This run uses the ASAP7 PDK with modified .lib files. The gates' delay, capacitance and power values were changed, so the results differ from those of the original ASAP7. The other PDK files (.lef, .gds, wire RC) are unchanged.

### src/rtl/morra_pkg.sv
// Shared types for the rock-paper-scissors match controller.
// Moves, round/match results, FSM states and the "beats" rule.
package morra_pkg;

    typedef enum logic [1:0] {
        MV_NONE     = 2'b00,
        MV_ROCK     = 2'b01,
        MV_PAPER    = 2'b10,
        MV_SCISSORS = 2'b11
    } move_t;

    typedef enum logic [1:0] {
        RES_NONE = 2'b00,
        RES_P1   = 2'b01,
        RES_P2   = 2'b10,
        RES_DRAW = 2'b11
    } result_t;

    typedef enum logic [1:0] {
        ST_IDLE = 2'b00,
        ST_PLAY = 2'b01,
        ST_DONE = 2'b10
    } state_t;

    // True when move a beats move b.
    function automatic logic beats(input move_t a, input move_t b);
        logic r;
        r = 1'b0;
        unique case (1'b1)
            (a == MV_ROCK     && b == MV_SCISSORS),
            (a == MV_SCISSORS && b == MV_PAPER),
            (a == MV_PAPER    && b == MV_ROCK): r = 1'b1;
            default: r = 1'b0;
        endcase
        return r;
    endfunction

endpackage

### src/rtl/morra_round_judge.sv
// Combinational round judge: decides one round from both moves
// and the current blocked player/move pair.
module morra_round_judge
    import morra_pkg::*;
(
    input  move_t   g1_i,
    input  move_t   g2_i,
    input  result_t blk_pl_i,
    input  move_t   blk_mv_i,
    output result_t res_o,
    output logic    counted_o,
    output move_t   win_mv_o
);

    logic p1_wins;
    logic p2_wins;

    assign p1_wins = beats(g1_i, g2_i);
    assign p2_wins = beats(g2_i, g1_i);

    // Missing move, draw, or a win that may be vetoed by the block rule.
    always_comb begin
        res_o     = RES_NONE;
        counted_o = 1'b0;
        win_mv_o  = MV_NONE;
        if (g1_i == MV_NONE || g2_i == MV_NONE) begin
            res_o = RES_NONE;
        end else if (g1_i == g2_i) begin
            res_o     = RES_DRAW;
            counted_o = 1'b1;
        end else if (p1_wins) begin
            if (blk_pl_i == RES_P1 && blk_mv_i == g1_i) begin
                res_o = RES_NONE;
            end else begin
                res_o     = RES_P1;
                counted_o = 1'b1;
                win_mv_o  = g1_i;
            end
        end else if (p2_wins) begin
            if (blk_pl_i == RES_P2 && blk_mv_i == g2_i) begin
                res_o = RES_NONE;
            end else begin
                res_o     = RES_P2;
                counted_o = 1'b1;
                win_mv_o  = g2_i;
            end
        end
    end

endmodule

### src/rtl/morra_match_ctrl.sv
// Two-player rock-paper-scissors match controller: FSM, scores,
// round counter, block register and end-of-match decision.
module morra_match_ctrl
    import morra_pkg::*;
#(
    parameter int MIN_ROUNDS = 4,
    parameter int LEAD_WIN   = 2,
    parameter int EXTRA_W    = 4,
    parameter int CNT_W      = 5
)
(
    input  logic               clk,
    input  logic               reset,
    input  logic               start,
    input  logic [EXTRA_W-1:0] cfg_extra,
    input  logic [1:0]         g1,
    input  logic [1:0]         g2,
    output logic [1:0]         manche,
    output logic [1:0]         partita,
    output logic               busy,
    output logic [CNT_W-1:0]   round_cnt,
    output logic [CNT_W-1:0]   score1,
    output logic [CNT_W-1:0]   score2
);

    localparam logic [CNT_W-1:0] MIN_C  = CNT_W'(MIN_ROUNDS);
    localparam logic signed [CNT_W:0] LEAD_C = (CNT_W+1)'(LEAD_WIN);

    state_t            state_q;
    logic [CNT_W-1:0]  max_q;
    logic [CNT_W-1:0]  rnd_q, rnd_d;
    logic [CNT_W-1:0]  s1_q, s1_d;
    logic [CNT_W-1:0]  s2_q, s2_d;
    result_t           blk_pl_q, blk_pl_d;
    move_t             blk_mv_q, blk_mv_d;
    result_t           manche_q;
    result_t           partita_q;
    logic              busy_q;

    result_t           judge_res;
    logic              judge_cnt;
    move_t             judge_mv;

    logic signed [CNT_W:0] lead_d;
    logic              lead_end;
    logic              max_end;
    logic              match_end;
    result_t           end_res;

    morra_round_judge u_judge (
        .g1_i      (move_t'(g1)),
        .g2_i      (move_t'(g2)),
        .blk_pl_i  (blk_pl_q),
        .blk_mv_i  (blk_mv_q),
        .res_o     (judge_res),
        .counted_o (judge_cnt),
        .win_mv_o  (judge_mv)
    );

    // Counter/score/block updates for a counted round and the end check.
    always_comb begin
        rnd_d    = rnd_q;
        s1_d     = s1_q;
        s2_d     = s2_q;
        blk_pl_d = blk_pl_q;
        blk_mv_d = blk_mv_q;
        if (judge_cnt) begin
            rnd_d = rnd_q + CNT_W'(1);
            if (judge_res == RES_P1) begin
                s1_d = s1_q + CNT_W'(1);
            end
            if (judge_res == RES_P2) begin
                s2_d = s2_q + CNT_W'(1);
            end
            if (judge_res == RES_DRAW) begin
                blk_pl_d = RES_NONE;
                blk_mv_d = MV_NONE;
            end else begin
                blk_pl_d = judge_res;
                blk_mv_d = judge_mv;
            end
        end

        lead_d   = $signed({1'b0, s1_d}) - $signed({1'b0, s2_d});
        lead_end = (rnd_d >= MIN_C) &&
                   ((lead_d >= LEAD_C) || (lead_d <= -LEAD_C));
        max_end  = (rnd_d == max_q);
        match_end = judge_cnt && (lead_end || max_end);

        if (lead_d[CNT_W]) begin
            end_res = RES_P2;
        end else if (lead_d == '0) begin
            end_res = RES_DRAW;
        end else begin
            end_res = RES_P1;
        end
    end

    // Match FSM with all outputs registered.
    always_ff @(posedge clk or negedge reset) begin
        if (!reset) begin
            state_q   <= ST_IDLE;
            max_q     <= MIN_C;
            rnd_q     <= '0;
            s1_q      <= '0;
            s2_q      <= '0;
            blk_pl_q  <= RES_NONE;
            blk_mv_q  <= MV_NONE;
            manche_q  <= RES_NONE;
            partita_q <= RES_NONE;
            busy_q    <= 1'b0;
        end else if (start) begin
            state_q   <= ST_PLAY;
            max_q     <= MIN_C + CNT_W'(cfg_extra);
            rnd_q     <= '0;
            s1_q      <= '0;
            s2_q      <= '0;
            blk_pl_q  <= RES_NONE;
            blk_mv_q  <= MV_NONE;
            manche_q  <= RES_NONE;
            partita_q <= RES_NONE;
            busy_q    <= 1'b1;
        end else begin
            unique case (state_q)
                ST_PLAY: begin
                    manche_q <= judge_res;
                    rnd_q    <= rnd_d;
                    s1_q     <= s1_d;
                    s2_q     <= s2_d;
                    blk_pl_q <= blk_pl_d;
                    blk_mv_q <= blk_mv_d;
                    if (match_end) begin
                        partita_q <= end_res;
                        state_q   <= ST_DONE;
                        busy_q    <= 1'b0;
                    end
                end
                ST_IDLE, ST_DONE: begin
                    manche_q <= RES_NONE;
                end
                default: begin
                    state_q  <= ST_IDLE;
                    manche_q <= RES_NONE;
                    busy_q   <= 1'b0;
                end
            endcase
        end
    end

    assign manche    = manche_q;
    assign partita   = partita_q;
    assign busy      = busy_q;
    assign round_cnt = rnd_q;
    assign score1    = s1_q;
    assign score2    = s2_q;

endmodule
### config.mk
export PLATFORM = asap7
export DESIGN_NAME = morra_match_ctrl
export DESIGN_NICKNAME = d
export VERILOG_FILES = /design/src/rtl/morra_pkg.sv /design/src/rtl/morra_round_judge.sv /design/src/rtl/morra_match_ctrl.sv
export SDC_FILE = /design/constraint.sdc
export NUM_CORES = 1
export LEC_CHECK = 0
export ABC_AREA = 1
export BC_NLDM_LIB_FILES = /design/modified/asap7sc7p5t_AO_RVT_FF_nldm_211120.lib /design/modified/asap7sc7p5t_INVBUF_RVT_FF_nldm_220122.lib /design/modified/asap7sc7p5t_OA_RVT_FF_nldm_211120.lib /design/modified/asap7sc7p5t_SIMPLE_RVT_FF_nldm_211120.lib /design/modified/asap7sc7p5t_SEQ_RVT_FF_nldm_220123.lib
export BUFFER_PORTS_ARGS = -buffer_cell BUFx2_ASAP7_75t_R
export CORE_MARGIN = 2
export CORE_UTILIZATION = 59
export CORNER = BC
export CTS_CLUSTER_DIAMETER = 25
export DETAILED_ROUTE_END_ITERATION = 12
export PLACE_DENSITY = 0.82
export SLEW_MARGIN = 25
export SYNTH_ARGS = -nofsm -noshare
export SYNTH_HDL_FRONTEND = slang
export SYNTH_SLANG_ARGS = --single-unit
### constraint.sdc
# times in ps, capacitances in fF
create_clock -name clk -period 510 [get_ports clk]
set_input_delay 25.5 -clock clk [delete_from_list [all_inputs] [get_ports clk]]
set_output_delay 25.5 -clock clk [all_outputs]
set_load 1 [all_outputs]
### asap7_excerpts/config.mk
# Excerpt of asap7/config.mk
# A value set with ?= is a default, which the design's own settings replace.
export DONT_USE_CELLS          = *x1p*_ASAP7* *xp*_ASAP7*
export DONT_USE_CELLS          += SDF* ICG*
export IO_PLACER_H             ?= M4
export IO_PLACER_V             ?= M5
export PLACE_DENSITY ?= 0.60
export MIN_ROUTING_LAYER       ?= M2
export MIN_CLK_ROUTING_LAYER   ?= M4
export MAX_ROUTING_LAYER       ?= M7
### asap7_excerpts/tech.lef
# Excerpt of asap7/lef/asap7_tech_1x_201209.lef
LAYER M1
  TYPE ROUTING ;
  DIRECTION VERTICAL ;
  PITCH 0.036 ;
  WIDTH 0.018 ;
END M1
LAYER M2
  TYPE ROUTING ;
  DIRECTION HORIZONTAL ;
  WIDTH 0.018 ;
  PITCH 0.045 0.036 ;
END M2
LAYER M3
  TYPE ROUTING ;
  DIRECTION VERTICAL ;
  PITCH 0.036 ;
  WIDTH 0.018 ;
END M3
LAYER M4
  TYPE ROUTING ;
  DIRECTION HORIZONTAL ;
  PITCH 0.048 ;
  WIDTH 0.024 ;
END M4
LAYER M5
  TYPE ROUTING ;
  DIRECTION VERTICAL ;
  PITCH 0.048 ;
  WIDTH 0.024 ;
END M5
LAYER M6
  TYPE ROUTING ;
  DIRECTION HORIZONTAL ;
  PITCH 0.064 ;
  WIDTH 0.032 ;
END M6
LAYER M7
  TYPE ROUTING ;
  DIRECTION VERTICAL ;
  PITCH 0.064 ;
  WIDTH 0.032 ;
  TYPE ROUTING ;
  DIRECTION VERTICAL ;
END M7
# Excerpt of asap7/lef/asap7sc7p5t_28_R_1x_220121a.lef
SITE asap7sc7p5t
  CLASS CORE ;
  SIZE 0.054 BY 0.270 ;
END asap7sc7p5t
### asap7_excerpts/setRC.tcl
# Excerpt of asap7/setRC.tcl
# kohm/um and fF/um, for estimates until the routed wires are extracted.
set_layer_rc -layer M2 -resistance 4.62311E-02 -capacitance 1.84542E-01
set_layer_rc -layer M3 -resistance 3.63251E-02 -capacitance 1.53955E-01
set_layer_rc -layer M4 -resistance 2.03083E-02 -capacitance 1.89434E-01
set_layer_rc -layer M5 -resistance 1.93005E-02 -capacitance 1.71593E-01
set_layer_rc -layer M6 -resistance 1.18619E-02 -capacitance 1.76146E-01
set_layer_rc -layer M7 -resistance 1.25311E-02 -capacitance 1.47030E-01
set_wire_rc -signal -resistance 3.23151E-02 -capacitance 1.73323E-01
set_wire_rc -clock -resistance 5.13971E-02 -capacitance 1.44549E-01
### asap7_excerpts/modified/cells.lib
/* modified .lib (not the original values) */
/* An excerpt, not the whole library; the values are the modified ones that the flow read. It holds,
   for a selection of cell families, the type with the most total area after synthesis of run 1.
   Some cells of the worst setup path after synthesis of run 1 are included. Delay tables are given
   for some arcs of that path, cut to the rows and columns near its slews and loads. Where several
   tables fit an arc's edges, the slowest sets its delay; tables that set no delay on this path are
   left out. Further tables are examples, with their first few index points only. Units and nominal
   conditions, the same in each file, are given once. Everything else is left out. */
/* /design/modified/asap7sc7p5t_AO_RVT_FF_nldm_211120.lib (modified) */
library (asap7sc7p5t_AO_RVT_FF_nldm_211120) {
  delay_model : table_lookup;
  capacitive_load_unit (1,ff);
  leakage_power_unit : "1pW";
  time_unit : "1ps";
  voltage_unit : "1V";
  nom_voltage : 0.77;
  lu_table_template (delay_template_7x7_x1) {
    variable_1 : input_net_transition;
    variable_2 : total_output_net_capacitance;
  }
  cell (AO22x1_ASAP7_75t_R) {
    area : 0.13122;
    leakage_power () {
      value : 38.8139;
    }
    pin (Y) {
      direction : output;
      function : "(A1 * A2) + (B1 * B2)";
      timing () {
        related_pin : "A1";
        timing_sense : positive_unate;
        timing_type : combinational;
        cell_rise (delay_template_7x7_x1) {
          index_1 ("5, 10, 20");
          index_2 ("0.72, 1.44, 2.88");
          values ( \
            "29.2087, 33.8794, 41.9389", \
            "31.0186, 35.6832, 43.7425", \
            "34.4381, 39.1247, 47.1957" \
          );
        }
      }
    }
    pin (A1) {
      direction : input;
      capacitance : 0.406819;
    }
    pin (A2) {
      direction : input;
      capacitance : 0.442071;
    }
    pin (B1) {
      direction : input;
      capacitance : 0.430696;
    }
    pin (B2) {
      direction : input;
      capacitance : 0.456806;
    }
  }
}
/* /design/modified/asap7sc7p5t_INVBUF_RVT_FF_nldm_220122.lib (modified) */
library (asap7sc7p5t_INVBUF_RVT_FF_nldm_211120) {
  lu_table_template (delay_template_7x7_x1) {
    variable_1 : input_net_transition;
    variable_2 : total_output_net_capacitance;
  }
  cell (BUFx2_ASAP7_75t_R) {
    area : 0.0729;
    leakage_power () {
      value : 48.708;
    }
    pin (Y) {
      direction : output;
      function : "A";
      timing () {
        related_pin : "A";
        timing_sense : positive_unate;
        timing_type : combinational;
        cell_rise (delay_template_7x7_x1) {
          index_1 ("5, 10");
          index_2 ("1.44, 2.88");
          values ( \
            "22.4578, 26.5052", \
            "25.1562, 29.1933" \
          );
        }
      }
    }
    pin (A) {
      direction : input;
      capacitance : 0.473174;
    }
  }
  cell (INVx1_ASAP7_75t_R) {
    area : 0.04374;
    leakage_power () {
      value : 16.3081;
    }
    pin (Y) {
      direction : output;
      function : "!A";
      timing () {
        related_pin : "A";
        timing_sense : negative_unate;
        timing_type : combinational;
        cell_fall (delay_template_7x7_x1) {
          index_1 ("10, 20");
          index_2 ("0.72, 1.44");
          values ( \
            "6.56058, 8.80975", \
            "8.25995, 11.2778" \
          );
        }
      }
    }
    pin (A) {
      direction : input;
      capacitance : 0.512787;
    }
  }
}
/* /design/modified/asap7sc7p5t_OA_RVT_FF_nldm_211120.lib (modified) */
library (asap7sc7p5t_OA_RVT_FF_nldm_211120) {
  lu_table_template (delay_template_7x7_x1) {
    variable_1 : input_net_transition;
    variable_2 : total_output_net_capacitance;
  }
  power_lut_template (power_template_7x7_x1) {
    variable_1 : input_transition_time;
    variable_2 : total_output_net_capacitance;
  }
  cell (OAI21x1_ASAP7_75t_R) {
    area : 0.11664;
    leakage_power () {
      value : 66.8495;
    }
    pin (Y) {
      direction : output;
      function : "(!A1 * !A2) + (!B)";
      timing () {
        related_pin : "A2";
        timing_sense : negative_unate;
        timing_type : combinational;
        cell_fall (delay_template_7x7_x1) {
          index_1 ("5, 10, 20, 40");
          index_2 ("0.72, 1.44, 2.88, 5.76, 11.52");
          values ( \
            "9.14964, 11.3617, 15.6982, 24.2736, 41.3727", \
            "10.4894, 12.8481, 17.2076, 25.8205, 42.9047", \
            "12.4647, 15.1298, 19.9155, 28.8451, 45.9398", \
            "15.1509, 18.4431, 24.1063, 34.0121, 52.0812" \
          );
        }
      }
      internal_power () {
        related_pin : "B";
        when : "(!A1 * A2)";
        rise_power (power_template_7x7_x1) {
          index_1 ("5, 10");
          index_2 ("0.72, 1.44");
          values ( \
            "0.407981, 0.41587", \
            "0.39853, 0.40329" \
          );
        }
      }
    }
    pin (A1) {
      direction : input;
      capacitance : 0.991368;
    }
    pin (A2) {
      direction : input;
      capacitance : 0.863136;
    }
    pin (B) {
      direction : input;
      capacitance : 1.10311;
    }
  }
}
/* /design/modified/asap7sc7p5t_SIMPLE_RVT_FF_nldm_211120.lib (modified) */
library (asap7sc7p5t_SIMPLE_RVT_FF_nldm_250407) {
  lu_table_template (delay_template_7x7) {
    variable_1 : input_net_transition;
    variable_2 : total_output_net_capacitance;
  }
  power_lut_template (power_template_7x7) {
    variable_1 : input_transition_time;
    variable_2 : total_output_net_capacitance;
  }
  cell (AND2x4_ASAP7_75t_R) {
    area : 0.1458;
    cell_leakage_power : 153.538;
    leakage_power () {
      value : 153.538;
    }
    pin (Y) {
      direction : output;
      function : "(A * B)";
      timing () {
        related_pin : "A";
        timing_sense : positive_unate;
        timing_type : combinational;
        cell_rise (delay_template_7x7) {
          index_1 ("5, 10");
          index_2 ("2.88, 5.76");
          values ( \
            "25.0616, 29.484", \
            "26.7868, 31.2101" \
          );
        }
      }
    }
    pin (A) {
      direction : input;
      capacitance : 1.11701;
    }
    pin (B) {
      direction : input;
      capacitance : 1.07643;
    }
  }
  cell (FAx1_ASAP7_75t_R) {
    area : 0.20412;
    cell_leakage_power : 109.073;
    leakage_power () {
      value : 109.073;
    }
    pin (CON) {
      direction : output;
      function : "(!A * !B) + (!A * !CI) + (!B * !CI)";
      timing () {
        related_pin : "CI";
        timing_sense : negative_unate;
        timing_type : combinational;
        when : "(A * !B)";
        cell_fall (delay_template_7x7) {
          index_1 ("5, 10, 20, 40");
          index_2 ("1.44, 2.88");
          values ( \
            "19.2203, 27.371", \
            "21.2384, 29.4276", \
            "25.3531, 33.5646", \
            "32.0899, 41.7417" \
          );
        }
      }
    }
    pin (SN) {
      direction : output;
      function : "(A * B * !CI) + (A * !B * CI) + (!A * B * CI) + (!A * !B * !CI)";
    }
    pin (A) {
      direction : input;
      capacitance : 1.65506;
    }
    pin (B) {
      direction : input;
      capacitance : 1.816;
    }
    pin (CI) {
      direction : input;
      capacitance : 1.33754;
    }
  }
  cell (NAND2x2_ASAP7_75t_R) {
    area : 0.1458;
    cell_leakage_power : 84.7073;
    leakage_power () {
      value : 84.7073;
    }
    pin (Y) {
      direction : output;
      function : "(!A) + (!B)";
      timing () {
        related_pin : "A";
        timing_sense : negative_unate;
        timing_type : combinational;
        cell_rise (delay_template_7x7) {
          index_1 ("5, 10, 20, 40");
          index_2 ("1.44, 2.88, 5.76");
          values ( \
            "13.71, 17.3014, 24.2726", \
            "16.6405, 20.2537, 27.2694", \
            "21.7609, 26.0857, 33.4051", \
            "29.1518, 34.7139, 44.2585" \
          );
        }
      }
    }
    pin (A) {
      direction : input;
      capacitance : 1.40639;
    }
    pin (B) {
      direction : input;
      capacitance : 1.48858;
    }
  }
  cell (NOR2x1_ASAP7_75t_R) {
    area : 0.08748;
    cell_leakage_power : 22.4777;
    leakage_power () {
      value : 22.4777;
    }
    pin (Y) {
      direction : output;
      function : "(!A * !B)";
      timing () {
        related_pin : "A";
        timing_sense : negative_unate;
        timing_type : combinational;
        cell_fall (delay_template_7x7) {
          index_1 ("10, 20");
          index_2 ("1.44, 2.88");
          values ( \
            "17.4702, 23.359", \
            "22.1898, 28.7026" \
          );
        }
      }
    }
    pin (A) {
      direction : input;
      capacitance : 0.947813;
    }
    pin (B) {
      direction : input;
      capacitance : 0.960645;
    }
  }
  cell (OR3x1_ASAP7_75t_R) {
    area : 0.08748;
    cell_leakage_power : 68.4383;
    leakage_power () {
      value : 68.4383;
    }
    pin (Y) {
      direction : output;
      function : "(A) + (B) + (C)";
      timing () {
        related_pin : "B";
        timing_sense : positive_unate;
        timing_type : combinational;
        cell_fall (delay_template_7x7) {
          index_1 ("5, 10, 20");
          index_2 ("2.88, 5.76");
          values ( \
            "26.0397, 33.4254", \
            "27.0857, 34.4821", \
            "29.2927, 36.6892" \
          );
        }
      }
    }
    pin (A) {
      direction : input;
      capacitance : 0.549104;
    }
    pin (B) {
      direction : input;
      capacitance : 0.515077;
    }
    pin (C) {
      direction : input;
      capacitance : 0.542865;
    }
  }
  cell (TIEHIx1_ASAP7_75t_R) {
    area : 0.04374;
    cell_leakage_power : 0.501611;
    leakage_power () {
      value : 0.501611;
    }
    pin (H) {
      direction : output;
      function : "1";
    }
  }
  cell (XOR2x2_ASAP7_75t_R) {
    area : 0.16038;
    cell_leakage_power : 148.257;
    leakage_power () {
      value : 148.257;
    }
    pin (Y) {
      direction : output;
      function : "(A * !B) + (!A * B)";
      timing () {
        related_pin : "A";
        timing_sense : non_unate;
        timing_type : combinational;
        cell_rise (delay_template_7x7) {
          index_1 ("20, 40");
          index_2 ("1.44, 2.88");
          values ( \
            "42.7098, 46.7912", \
            "48.6523, 52.7015" \
          );
        }
      }
      internal_power () {
        related_pin : "B";
        rise_power (power_template_7x7) {
          index_1 ("5, 10");
          index_2 ("1.44, 2.88");
          values ( \
            "1.14205, 1.15398", \
            "1.13123, 1.14557" \
          );
        }
      }
    }
    pin (A) {
      direction : input;
      capacitance : 0.697078;
    }
    pin (B) {
      direction : input;
      capacitance : 0.757218;
    }
  }
}
/* /design/modified/asap7sc7p5t_SEQ_RVT_FF_nldm_220123.lib (modified) */
library (asap7sc7p5t_SEQ_RVT_FF_nldm_220123) {
  lu_table_template (delay_template_7x7) {
    variable_1 : input_net_transition;
    variable_2 : total_output_net_capacitance;
  }
  power_lut_template (passive_power_template_7x1) {
    variable_1 : input_transition_time;
  }
  cell (DFFASRHQNx1_ASAP7_75t_R) {
    area : 0.37908;
    leakage_power () {
      value : 198.298;
    }
    pin (QN) {
      direction : output;
      function : "IQN";
      timing () {
        related_pin : "CLK";
        timing_sense : non_unate;
        timing_type : rising_edge;
        cell_rise (delay_template_7x7) {
          index_1 ("5, 10, 20");
          index_2 ("0.72, 1.44, 2.88, 5.76");
          values ( \
            "51.352, 56.2614, 64.3645, 77.8169", \
            "53.458, 58.3814, 66.4884, 79.9381", \
            "57.2219, 62.1458, 70.2521, 83.7059" \
          );
        }
      }
    }
    pin (CLK) {
      direction : input;
      capacitance : 0.387427;
      internal_power () {
        when : "(!D * !RESETN * !SETN * !QN)";
        rise_power (passive_power_template_7x1) {
          index_1 ("5, 10, 20");
          values ( \
            "0.17394, 0.171423, 0.168985" \
          );
        }
      }
    }
    pin (D) {
      direction : input;
      capacitance : 0.48004;
    }
    pin (RESETN) {
      direction : input;
      capacitance : 0.61824;
    }
    pin (SETN) {
      direction : input;
      capacitance : 0.896634;
    }
    ff (IQN,IQNN) {
      clear : "!SETN";
      clocked_on : "CLK";
      next_state : "!D";
      preset : "!RESETN";
    }
  }
}
Results with the modified .lib:
; ---- Use of the excerpt's cells after synthesis of run 1
[synth_cell_usage]
columns = cell, count, area_um2
row1 = DFFASRHQNx1, 30, 11.372
row2 = OAI21x1, 24, 2.799
row3 = XOR2x2, 15, 2.406
row4 = NOR2x1, 25, 2.187
row5 = INVx1, 46, 2.012
row6 = NAND2x2, 13, 1.895
row7 = AO22x1, 10, 1.312
row8 = OR3x1, 11, 0.962
row9 = BUFx2, 3, 0.219
row10 = FAx1, 1, 0.204
row11 = AND2x4, 1, 0.146
row12 = TIEHIx1, 1, 0.044
row13 = other types (18), 88, 9.229
row14 = all cells, 268, 34.788

; ---- Cell delays on the worst setup path before layout of run 1
; OpenSTA, ideal clock, no wires.
[synth_launch]
path_kind = register -> register
launch_clk_at_ps = 0.0
[synth_arcs]
columns = cell, pins, edge_in_out, input_slew_ps, load_fF, cell_delay_ps
row1 = DFFASRHQNx1, CLK to QN, rise to rise, 0.0, 2.42, 59.7
row2 = XNOR2x2, A to Y, rise to fall, 34.2, 0.52, 44.8
row3 = OR3x1, B to Y, fall to fall, 10.4, 3.67, 29.2
row4 = NAND2x2, A to Y, fall to rise, 22.6, 3.09, 27.8
row5 = XOR2x2, A to Y, rise to rise, 31.4, 1.80, 47.1
row6 = NAND2x1, B to Y, rise to fall, 16.0, 1.46, 16.5
row7 = INVx1, A to Y, fall to rise, 24.0, 1.34, 13.2
row8 = FAx1, CI to CON, rise to fall, 15.9, 1.46, 23.8
row9 = INVx1, A to Y, fall to rise, 41.4, 0.92, 14.2
row10 = NOR2x1, A to Y, rise to fall, 17.0, 1.86, 22.6
row11 = OAI21x1, A2 to Y, fall to rise, 26.4, 0.64, 16.7
row12 = XOR2x2, A to Y, rise to rise, 20.8, 1.52, 43.2
row13 = INVx1, A to Y, rise to fall, 14.6, 0.98, 8.3
row14 = OAI21x1, A1 to Y, fall to rise, 9.6, 0.86, 14.0
row15 = OAI21x1, A2 to Y, rise to fall, 17.5, 4.38, 23.8
row16 = INVx2, A to Y, fall to rise, 36.8, 1.72, 12.5
row17 = OAI21x1, A2 to Y, rise to fall, 15.0, 1.36, 13.7
row18 = NAND2x2, A to Y, fall to rise, 18.2, 0.48, 18.0
[synth_capture]
t_arrival_ps = 449.1
required_ps = 488.1
slack_ps = 39.1

Results with the modified .lib:
==> flow_summary.toml, run 1 <==
[status]
status = "complete, no violations"

[yosys]
async_reset_ff_share_pct = 100
yosysTopAreaCellShare_pct = 32.7
synth_common_cells = "INVx1, DFFASRHQNx1, NOR2x1"
yosysSeqAreaShare_pct = 32.7
synth_cell_type_count = 30
synth.most_common_cell = "INVx1"
syn_area_per_cell_um2 = 0.130
yosysTopAreaCell = "DFFASRHQNx1"
synth_area_um2 = 34.8
yosys_register_bits = 30
synth_area_leaders = "DFFASRHQNx1, OAI21x1, XOR2x2"
yosys_warnings = 1
synth_top_flop_cell = "DFFASRHQNx1"
synthCells = 268

[floorplan]
fp.dieH_um = 11.7
coreArea_um2 = 55.5
rows = 27
ios = 31
initial_core_util_pct = 62.7
die-area_um2 = 136
dieWidth_um = 11.7

[clock_tree]
cts_sinks = 30
cts.reportedPaths.clkPinSlew_ps = 29
cts_root_buffer = "BUFx2"
cts_tree = "built"
cts_buffers = 5
cts.htree.levels = 2
clkLatencyLatePin_ps = 64
clk_path_buf_depth = 2

[power_and_ir_drop]
total_leakage_power_nw = 17.0
total_power_uw = 157
power_density_nw_per_um2 = 3820
ir_drop_mv = 1.02

[layout]
nets = 354
fin_util_pct = 74.0
n_antenna_cell = 0
seq_area_um2 = 11.4
syn_to_final_growth_pct = 18.1
design_area_um2 = 41.1
nFillCells = 315
drive_above_1_share_pct = 33.0
multi_input_area_um2 = 20.3

[sta]
slew_viol_final = 0
hold_viol_final = 0
fin_hold_ws_ps = 1.72
relSlewSlack_pct = 54.8
finalSetupViolations = 0
max_freq_ghz = 2.03
worstMarginPinSlew_ps = 145
finalCritPeriodShare_pct = 96.4
finalClockSkew_ps = 4.85
min_period_ps = 492

[worst_setup_path]
cp-start-kind = "flop"
cp.required_ps = 556
r2r-end = "partita[0]"
arrival_ps = 537
critPathMaxFanout = 4
r2r_setup_slack_ps = 18
r2r_start = "blk_mv_q[1]"
reg2regPathDepth = 17
path_class = "flop to flop"
cp-end-kind = "flop"

[global_route]
grt_use_total_pct = 5.97
grt_pass1_vias = 2357
grt_max_degree = 31
grt-ovfl-total = 0
grt_pass1_wl_mm = 1.08

[routing]
drtAntennaViolNets = 0
detail_route.iter0.violations = 61
wl_m4_um = 55
drt_pass1_iterations = 3
dr.max_layer_used = "M5"
dr_total_vias = 2407
drcViolationCount = 0
viasPerCell = 6.08
wl_per_cell_um = 1.60
wl_um = 635
m2Wirelength_um = 244
wl_m3_um = 321

[placed_design]
io_buffers = 30
placed_area_um2 = 39.7
dp_hpwl_um = 506
gp_congestion = 0.574

[min_path]
hold_class = "input pin to async pin"

[run]
drv_cap = 0
[logic make-up after synthesis]
logic type	share of synthesized area (%)
xor+xnor	11.7
flops	32.7
buf+inv	8.97
fa+ha+maj	0.964
other cells	0.126
compound gates	18.1
simple gates	27.4
[layout by cell type, fill, tap and decap left out, types with 3 or more instances in the layout]
| cell type | instances |
|---|---|
| XOR2x2 | 15 |
| OR4x1 | 5 |
| AO22x1 | 10 |
| OR3x2 | 3 |
| AO32x1 | 7 |
| XNOR2x2 | 6 |
| OAI21x1 | 24 |
| OAI22x1 | 3 |
| TIEHIx1 | 30 |
| DFFASRHQNx1 | 30 |
| BUFx2 | 43 |
| BUFx3 | 4 |
| OR3x1 | 11 |
| NOR2x2 | 3 |
| OR2x2 | 6 |
| NAND2x2 | 13 |
| INVx1 | 46 |
| NAND3x1 | 6 |
| NAND2x1 | 19 |
| NOR2x1 | 24 |
| AO21x1 | 7 |
| INVx2 | 14 |
[worst max path at each step]
stage,start,end,slack [ps],cells past startpoint
global placement,blk_mv_q[1],partita[0],21,17
floorplan,blk_mv_q[1],partita[0],39,17
detailed placement,blk_mv_q[1],partita[0],14,17
finish,blk_mv_q[1],partita[0],18,17
CTS,blk_mv_q[1],partita[0],7,17
global route,blk_mv_q[1],partita[0],-2,17
[sequential cells by signal, indices dropped and copies added (netlist names)]
register,flops
blk_mv_q,2
state_q,2
partita,2
max_q,5
manche,2
round_cnt,5
score2,5
blk_pl_q,2
score1,5
[through the flow]
stage / std cells / TNS (ps) / worst slack [ps]
finish: 396 / 0 / 18.4
global route: 396 / -2.33 / -2.33
CTS: 392 / 0 / 7.43
detailed placement: 379 / 0 / 13.6
global placement: 379 / 0 / 21.1
floorplan: 297 / 0 / 39.1
[worst max-delay path, stage by stage (launching register included)]
cell,delay (ps)
DFFASRHQNx1,71
XNOR2x2,46
OR3x1,31
NAND2x2,23
XOR2x2,48
NAND2x1,19
INVx1,16
FAx1,23
INVx1,19
NOR2x2,21
OAI21x1,16
XOR2x2,44
INVx1,9
OAI21x1,15
OAI21x1,24
INVx2,13
OAI21x1,15
NAND2x2,19
[layout make-up]
type / instances / area share (%)
tie cells: 30 / 3.19
multi-input cells: 173 / 49.4
flip-flops and latches: 30 / 27.7
repair buffers: 41 / 7.59
well taps: 54 / 3.83
clock buffers: 7 / 1.24
inverters: 61 / 7.06
[power breakdown]
group / internal [mW] / switching [mW]
combinational: 0.0322 / 0.0487
clock: 0.0115 / 0.0246
sequential: 0.0353 / 0.00483
total: 0.0789 / 0.0781
[what timing repair did]
action / in CTS / in global routing
gates resized for setup: 0 / 1
setup buffers: 0 / 4
hold buffers: 6 / 0
hold endpoints to repair: 32 / 0
setup endpoints to repair: 0 / 4
[layer usage]
| metal | global-route usage (%) | up-vias |
|---|---|---|
| M7 | 0 | - |
| M6 | 0 | 0 |
| M5 | 1.51 | 0 |
| M4 | 2.26 | 20 |
| M3 | 12.4 | 113 |
| M2 | 12.7 | 1315 |
| M1 | - | 959 |
Power figures use the tool's default switching activity.
==> run 2: changes to the inputs <==
--- a/config.mk
+++ b/config.mk
@@ -17,4 +17,6 @@
 export SLEW_MARGIN = 25
 export SYNTH_ARGS = -nofsm -noshare
 export SYNTH_HDL_FRONTEND = slang
+export SYNTH_HIERARCHICAL = 1
+export SYNTH_MINIMUM_KEEP_SIZE = 0
 export SYNTH_SLANG_ARGS = --single-unit
Results with the modified .lib:
==> run 2 against run 1 <==
Compared with the run above:
- sequential cell count did not move
- highest routed layer unchanged
- clock skew increased by 1.0 ps
- wire length up 8.8%
- global-route usage grew 0.53 points
- final area increased by 6.7%
- the flow now finishes with violations (hold timing, setup timing)
- register-to-register slack worse by 39 ps
- synthesized cell count grew 1.1%
- cell count is 8.1% higher
- via count grew 12%
==> flow_summary.toml, run 2 <==
[yosys]
synth_xor_area_share_pct = 12.7
synthAdderAreaFrac_pct = 0.974
synthCells = 271
synth_area_um2 = 34.4
synth_common_cells = "INVx1, DFFASRHQNx1, NAND2x1"
yosys_warnings = 33
yosys_register_bits = 30
synth_top_flop_cell = "DFFASRHQNx1"
synth-simple-area-share_pct = 25.9
syn_area_per_cell_um2 = 0.127
synth.most_common_cell = "INVx1"
synth_compound_area_share_pct = 17.3
synth_comb_area_leader = "simple AND/OR/NAND/NOR gates"
synth_cell_type_count = 28
synth_area_leaders = "DFFASRHQNx1, XOR2x2, OAI21x1"
yosysSeqAreaShare_pct = 33.0
yosysTopAreaCell = "DFFASRHQNx1"
async_reset_ff_share_pct = 100
yosysTopAreaCellShare_pct = 33.0

[layout]
layoutNonFillerInstCount = 428
drive_above_1_share_pct = 39.3
nets = 385
n_antenna_cell = 0
design_area_um2 = 43.8
final_common_cell = "INVx1"
syn_to_final_growth_pct = 27.3
layout_common_cells = "INVx1, BUFx2, DFFASRHQNx1, TIEHIx1, BUFx3"

[floorplan]
dieWidth_um = 11.6
die-area_um2 = 135
rows = 27
fp.dieH_um = 11.6
ios = 31
coreArea_um2 = 55.1
initial_core_util_pct = 62.5

[sta]
rsz0062_at_grt = "yes"
max_freq_ghz = 1.88
relSlewSlack_pct = 57.0
slew_viol_final = 0
worstMarginPinSlew_ps = 138
fin_hold_ws_ps = -2.48
min_period_ps = 531
finalSetupViolations = 4
finalSetupTns_ps = -57.9
worst_slack_ps = -20.6
finalCritPeriodShare_pct = 104
hold_viol_final = 11
finalClockSkew_ps = 5.86

[global_route]
grt_use_total_pct = 6.50
grt_max_degree = 31
grt_pass1_vias = 2553
grt-ovfl-total = 0
grt_pass1_wl_mm = 1.18

[placed_design]
placed_area_um2 = 40.9
io_buffers = 30
dp_hpwl_um = 536
gp_congestion = 0.572
post-place-cells = 400

[power_and_ir_drop]
ir_drop_mv = 1.26
total_leakage_power_nw = 19.2
p_int_uw = 107
total_power_uw = 200
p_switching_uw = 92.9
power_frac_comb_pct = 53.8
clkPwrFrac_pct = 26.1
switching_share_pct = 46.4
seq_power_share_pct = 20.1
power_density_nw_per_um2 = 4570

[clock_tree]
cts_buffers = 5
clkLatencyLatePin_ps = 68
cts_sinks = 30
cts_root_buffer = "BUFx2"
cts_tree = "built"
cts.htree.levels = 2
cts.reportedPaths.clkPinSlew_ps = 37
clk_path_buf_depth = 2

[routing]
drtAntennaViolNets = 0
wl_um = 691
viasPerCell = 6.30
wl_per_cell_um = 1.61
dr_total_vias = 2698
drcViolationCount = 0
detail_route.iter0.violations = 69
drt_pass1_iterations = 3

[worst_setup_path]
crit_buf_inv = 5
critPathTopFamily = "simple AND/OR/NAND/NOR gates"
crit_cells = 20
cp.required_ps = 559
reg2regPathDepth = 20
cp_slowest_stage_delay_ps = 63
path_class = "flop to flop"
arrival_ps = 580
crit_path_cell_trace = "INVx2 -> XOR2x2 -> OR3x1 -> INVx2 -> OR2x2 -> NAND2x2 -> BUFx6f -> NAND2x2 -> OR4x2 -> NAND2x2 -> XOR2x1 -> NOR2x1 -> OAI21x1 -> XNOR2x2 -> OR3x1 -> INVx2 -> OAI21x1 -> NAND2x1 -> INVx1 -> OAI21x1"
cp-end-kind = "flop"
critPathMaxFanout = 4
cp-start-kind = "flop"
crit_path_top_delay_cell = "DFFASRHQNx1"

[min_path]
hold_class = "input pin to async pin"

[status]
violations = "hold timing, setup timing"
status = "finished, violations left"

[run]
drv_cap = 0
## run 2: cell count changes after synthesis, sizes merged, moves of 4 or more
cell and delta:
NOR2 -14, NAND2 +8, NAND3 -6, OR2 +5
OR4 +5, XOR2 +5, AO22 -4, BUF +4
OR3 +4
## run 2: logic make-up after synthesis
kind of cell / Yosys count
AND/OR/NAND/NOR: 92
buffers and inverters: 68
AO/OA/AOI/OAI: 51
flip-flops: 30
XOR/XNOR: 27
adder cells (fa/ha/maj): 2
other: 1
## run 2: layout make-up
class                   count  area [um2]
multi-input cells         172        19.8
well taps                  54        1.57
flip-flops and latches     30        11.4
clock inverters             1      0.0875
clock buffers               7       0.773
inverters                  61        2.87
repair buffers             73        6.02
tie cells                  30        1.31
fillers                   269        11.3
## run 2: final timing paths
check	from	endpoint	slack (ps)
max	blk_mv_q[0]	state_q[0]	-21
max reg2reg	blk_mv_q[0]	state_q[0]	-21
min	reset	round_cnt[0]	-2
max in group asynchronous	reset	max_q[2]	442
min reg2reg	score1[1]	score1[1]	60
min in group clk	start	state_q[1]	16
## run 2: stage by stage
step	setup slack, ps	hold slack [ps]	util, %
after floorplan	-1.05	-10.4	-
after global placement	-19.8	54.8	74.2
after detailed placement	-32.5	55.4	74.2
after CTS	-15.9	0.575	78.7
after global routing	-37.4	0.733	79.6
final	-20.6	-2.48	79.6
## run 2: power groups by stage
stage                     logic, mW  registers (mW)  clock network (mW)
after global placement       0.0992          0.0410                   0
after global routing          0.114          0.0409              0.0554
after CTS                     0.106          0.0403              0.0520
final                         0.108          0.0403              0.0522
after detailed placement      0.100          0.0412                   0
after floorplan              0.0778          0.0405                   0
## run 2: worst register-to-register path, stage delays in order, from the launching register on
cell and delay [ps]:
DFFASRHQNx1 63, INVx2 13, XOR2x2 41, OR3x1 13, INVx2 6, OR2x2 20, NAND2x2 28, BUFx6f 31
NAND2x2 12, OR4x2 38, NAND2x2 27, XOR2x1 35, NOR2x1 19, OAI21x1 25, XNOR2x2 46, OR3x1 23
INVx2 7, OAI21x1 13, NAND2x1 27, INVx1 13, OAI21x1 15
## run 2: per-layer routing
layer / wire length (um) / up-vias / GRT usage (%)
M1: - / 1030 / -
M2: 264 / 1499 / 14.2
M3: 350 / 148 / 13.6
M4: 64 / 21 / 2.38
M5: 11 / 0 / 1.27
M6: 0 / 0 / 0
M7: 0 / - / 0
## run 2: timing repair
action / CTS / global route
setup buffers: 7 / 2
pin swaps: 5 / 2
hold buffers: 9 / 2
endpoints found under the setup margin: 4 / 4
hold endpoints to repair: 35 / 2
gates cloned: 0 / 0
gates resized for setup: 8 / 5
==> run 3: changes to the inputs <==
--- a/config.mk
+++ b/config.mk
@@ -14,6 +14,7 @@
 export CTS_CLUSTER_DIAMETER = 25
 export DETAILED_ROUTE_END_ITERATION = 12
 export PLACE_DENSITY = 0.82
+export REMOVE_ABC_BUFFERS = 1
 export SLEW_MARGIN = 25
 export SYNTH_ARGS = -nofsm -noshare
 export SYNTH_HDL_FRONTEND = slang
Results with the modified .lib:
==> run 3 against run 2 <==
Compared with the run above:
- critical path depth shrank 1
- combinational power is essentially flat
- sequential cell count is the same
- clock power shrank 25%
- highest routed layer unchanged
- the run ends with setup timing unresolved
- largest cell class unchanged
==> flow_summary.toml, run 3 (synthesis results as in run 2) <==
[status]
status = "finished, violations left"
violations = "setup timing"

[routing]
dr_total_vias = 2604
viasPerCell = 6.21
drcViolationCount = 0
drt_pass1_iterations = 3
wl_per_cell_um = 1.56
wl_um = 653
detail_route.iter0.violations = 67
drtAntennaViolNets = 0

[floorplan]
dieWidth_um = 11.6
fp.dieH_um = 11.6
coreArea_um2 = 55.1
rows = 27
ios = 31
die-area_um2 = 135
initial_core_util_pct = 62.5

[clock_tree]
cts_buffers = 5
cts_tree = "built"
clk_path_buf_depth = 2
cts_root_buffer = "BUFx2"
clkLatencyLatePin_ps = 65
cts.reportedPaths.clkPinSlew_ps = 34
cts_sinks = 30
cts.htree.levels = 2

[power_and_ir_drop]
p_int_uw = 94.8
total_leakage_power_nw = 18.6
power_frac_comb_pct = 56.9
seq_power_share_pct = 21.9
clkPwrFrac_pct = 21.2
ir_drop_mv = 1.24
p_switching_uw = 89.2
power_density_nw_per_um2 = 4300
switching_share_pct = 48.5

[sta]
finalSetupViolations = 3
rsz0062_at_grt = "yes"
relSlewSlack_pct = 57.3
worstMarginPinSlew_ps = 137
finalClockSkew_ps = 4.98
max_freq_ghz = 1.92
finalCritPeriodShare_pct = 102
min_period_ps = 521
slew_viol_final = 0
worst_slack_ps = -10.5
hold_viol_final = 0

[placed_design]
gp_congestion = 0.567
placed_area_um2 = 40.9
io_buffers = 30
post-place-cells = 400
dp_hpwl_um = 522

[layout]
final_common_cell = "INVx1"
multi_input_area_um2 = 19.8
drive_above_1_share_pct = 38.4
layout_common_cells = "INVx1, BUFx2, DFFASRHQNx1, TIEHIx1, NAND2x1"
nets = 376
n_antenna_cell = 0
design_area_um2 = 42.8
seq_area_um2 = 11.4
syn_to_final_growth_pct = 24.3
nFillCells = 268
layoutNonFillerInstCount = 419

[worst_setup_path]
crit_path_top_delay_cell = "DFFASRHQNx1"
cp-endpoint = "partita[1]"
cp.required_ps = 556
arrival_ps = 567
path_class = "flop to flop"
critPathMaxFanout = 6
cp-startpoint = "blk_mv_q[1]"
crit_path_cell_trace = "INVx2 -> XOR2x1 -> OR3x1 -> INVx2 -> OAI21x1 -> BUFx6f -> BUFx6f -> OR4x2 -> XOR2x2 -> XOR2x2 -> OAI21x1 -> OAI21x1 -> NAND2x1 -> OR3x1 -> INVx2 -> OAI21x1 -> INVx2 -> OAI21x1 -> NAND2x2"
cp_slowest_stage_delay_ps = 63
cp-end-kind = "flop"
cp-start-kind = "flop"
r2r-end = "partita[1]"
r2r_start = "blk_mv_q[1]"
r2r_setup_slack_ps = -11
reg2regPathDepth = 19
cpMostUsedCell = "OAI21x1"

[global_route]
grt_max_degree = 31
grt_use_total_pct = 5.99
grt_pass1_wl_mm = 1.10
grt_pass1_vias = 2365
grt-ovfl-total = 0

[min_path]
hold_class = "input pin to async pin"

[run]
drv_cap = 0
[run 3: changes by cell type in the layout (fill, tap and decap cells not counted), sizes merged]
cell | previous run | this run
BUF | 80 | 71
[run 3: layer usage]
layer	up-vias	track usage [%]	wire length (um)
M7	-	0	0
M3	180	12.2	324
M5	0	1.03	13
M6	0	0	0
M1	1012	-	-
M4	27	2.14	83
M2	1385	13.6	231
[run 3: metrics by stage]
step | total power, mW | setup TNS, ps | setup slack, ps | hold WS (ps) | util (%)
3_3_place_gp | 0.140 | -53.5 | -18.9 | 54.2 | 74.2
3_5_place_dp | 0.141 | -71.2 | -23.9 | 54.4 | 74.2
4_1_cts | 0.182 | -14.6 | -8.60 | 0.157 | 77.0
5_1_grt | 0.194 | -103 | -31.8 | 0.692 | 77.6
6_report | 0.184 | -27.0 | -10.5 | 0.532 | 77.6
2_1_floorplan | 0.116 | -22.7 | -8.11 | -10.4 | -
[run 3: worst max-delay path, delay by kind of cell, from the launching register on]
family	cells	cell delay [ps]
compound gates	5	86
xor+xnor	3	127
buf+inv	6	102
flops	1	63
simple gates	5	120
[run 3: power groups by stage]
stage               combinational (mW)  clock (mW)  sequential [mW]
CTS                              0.103      0.0389           0.0402
global placement                0.0987           0           0.0410
floorplan                       0.0755           0           0.0405
global route                     0.111      0.0419           0.0407
finish                           0.105      0.0391           0.0403
detailed placement              0.0996           0           0.0411
[run 3: cell type report]
| cell class | instances | share of cell area (%) |
|---|---|---|
| clock buffer | 7 | 1.19 |
| tie | 30 | 3.07 |
| inverter | 61 | 6.75 |
| clock inverter | 1 | 0.170 |
| timing repair buffer | 64 | 12.2 |
| sequential | 30 | 26.6 |
| multi-input combinational | 172 | 46.3 |
| tap | 54 | 3.68 |
[run 3: what timing repair did]
| action | in CTS | in global routing |
|---|---|---|
| setup buffers | 3 | 1 |
| gates resized for setup | 6 | 8 |
| endpoints found under the setup margin | 4 | 4 |
| hold buffers | 7 | 0 |
| pin swaps | 5 | 9 |
| endpoints found under the hold margin | 33 | 0 |
[run 3: how the worst min path moves through the flow]
stage,from,end,slack (ps),cells after the start
2_1_floorplan,reset,max_q[2],-10,0
4_1_cts,reset,round_cnt[2],0.2,2
3_5_place_dp,reset,round_cnt[3],54,1
6_report,reset,round_cnt[2],0.5,2
3_3_place_gp,reset,round_cnt[4],54,1
5_1_grt,cfg_extra[2],max_q[2],0.7,3
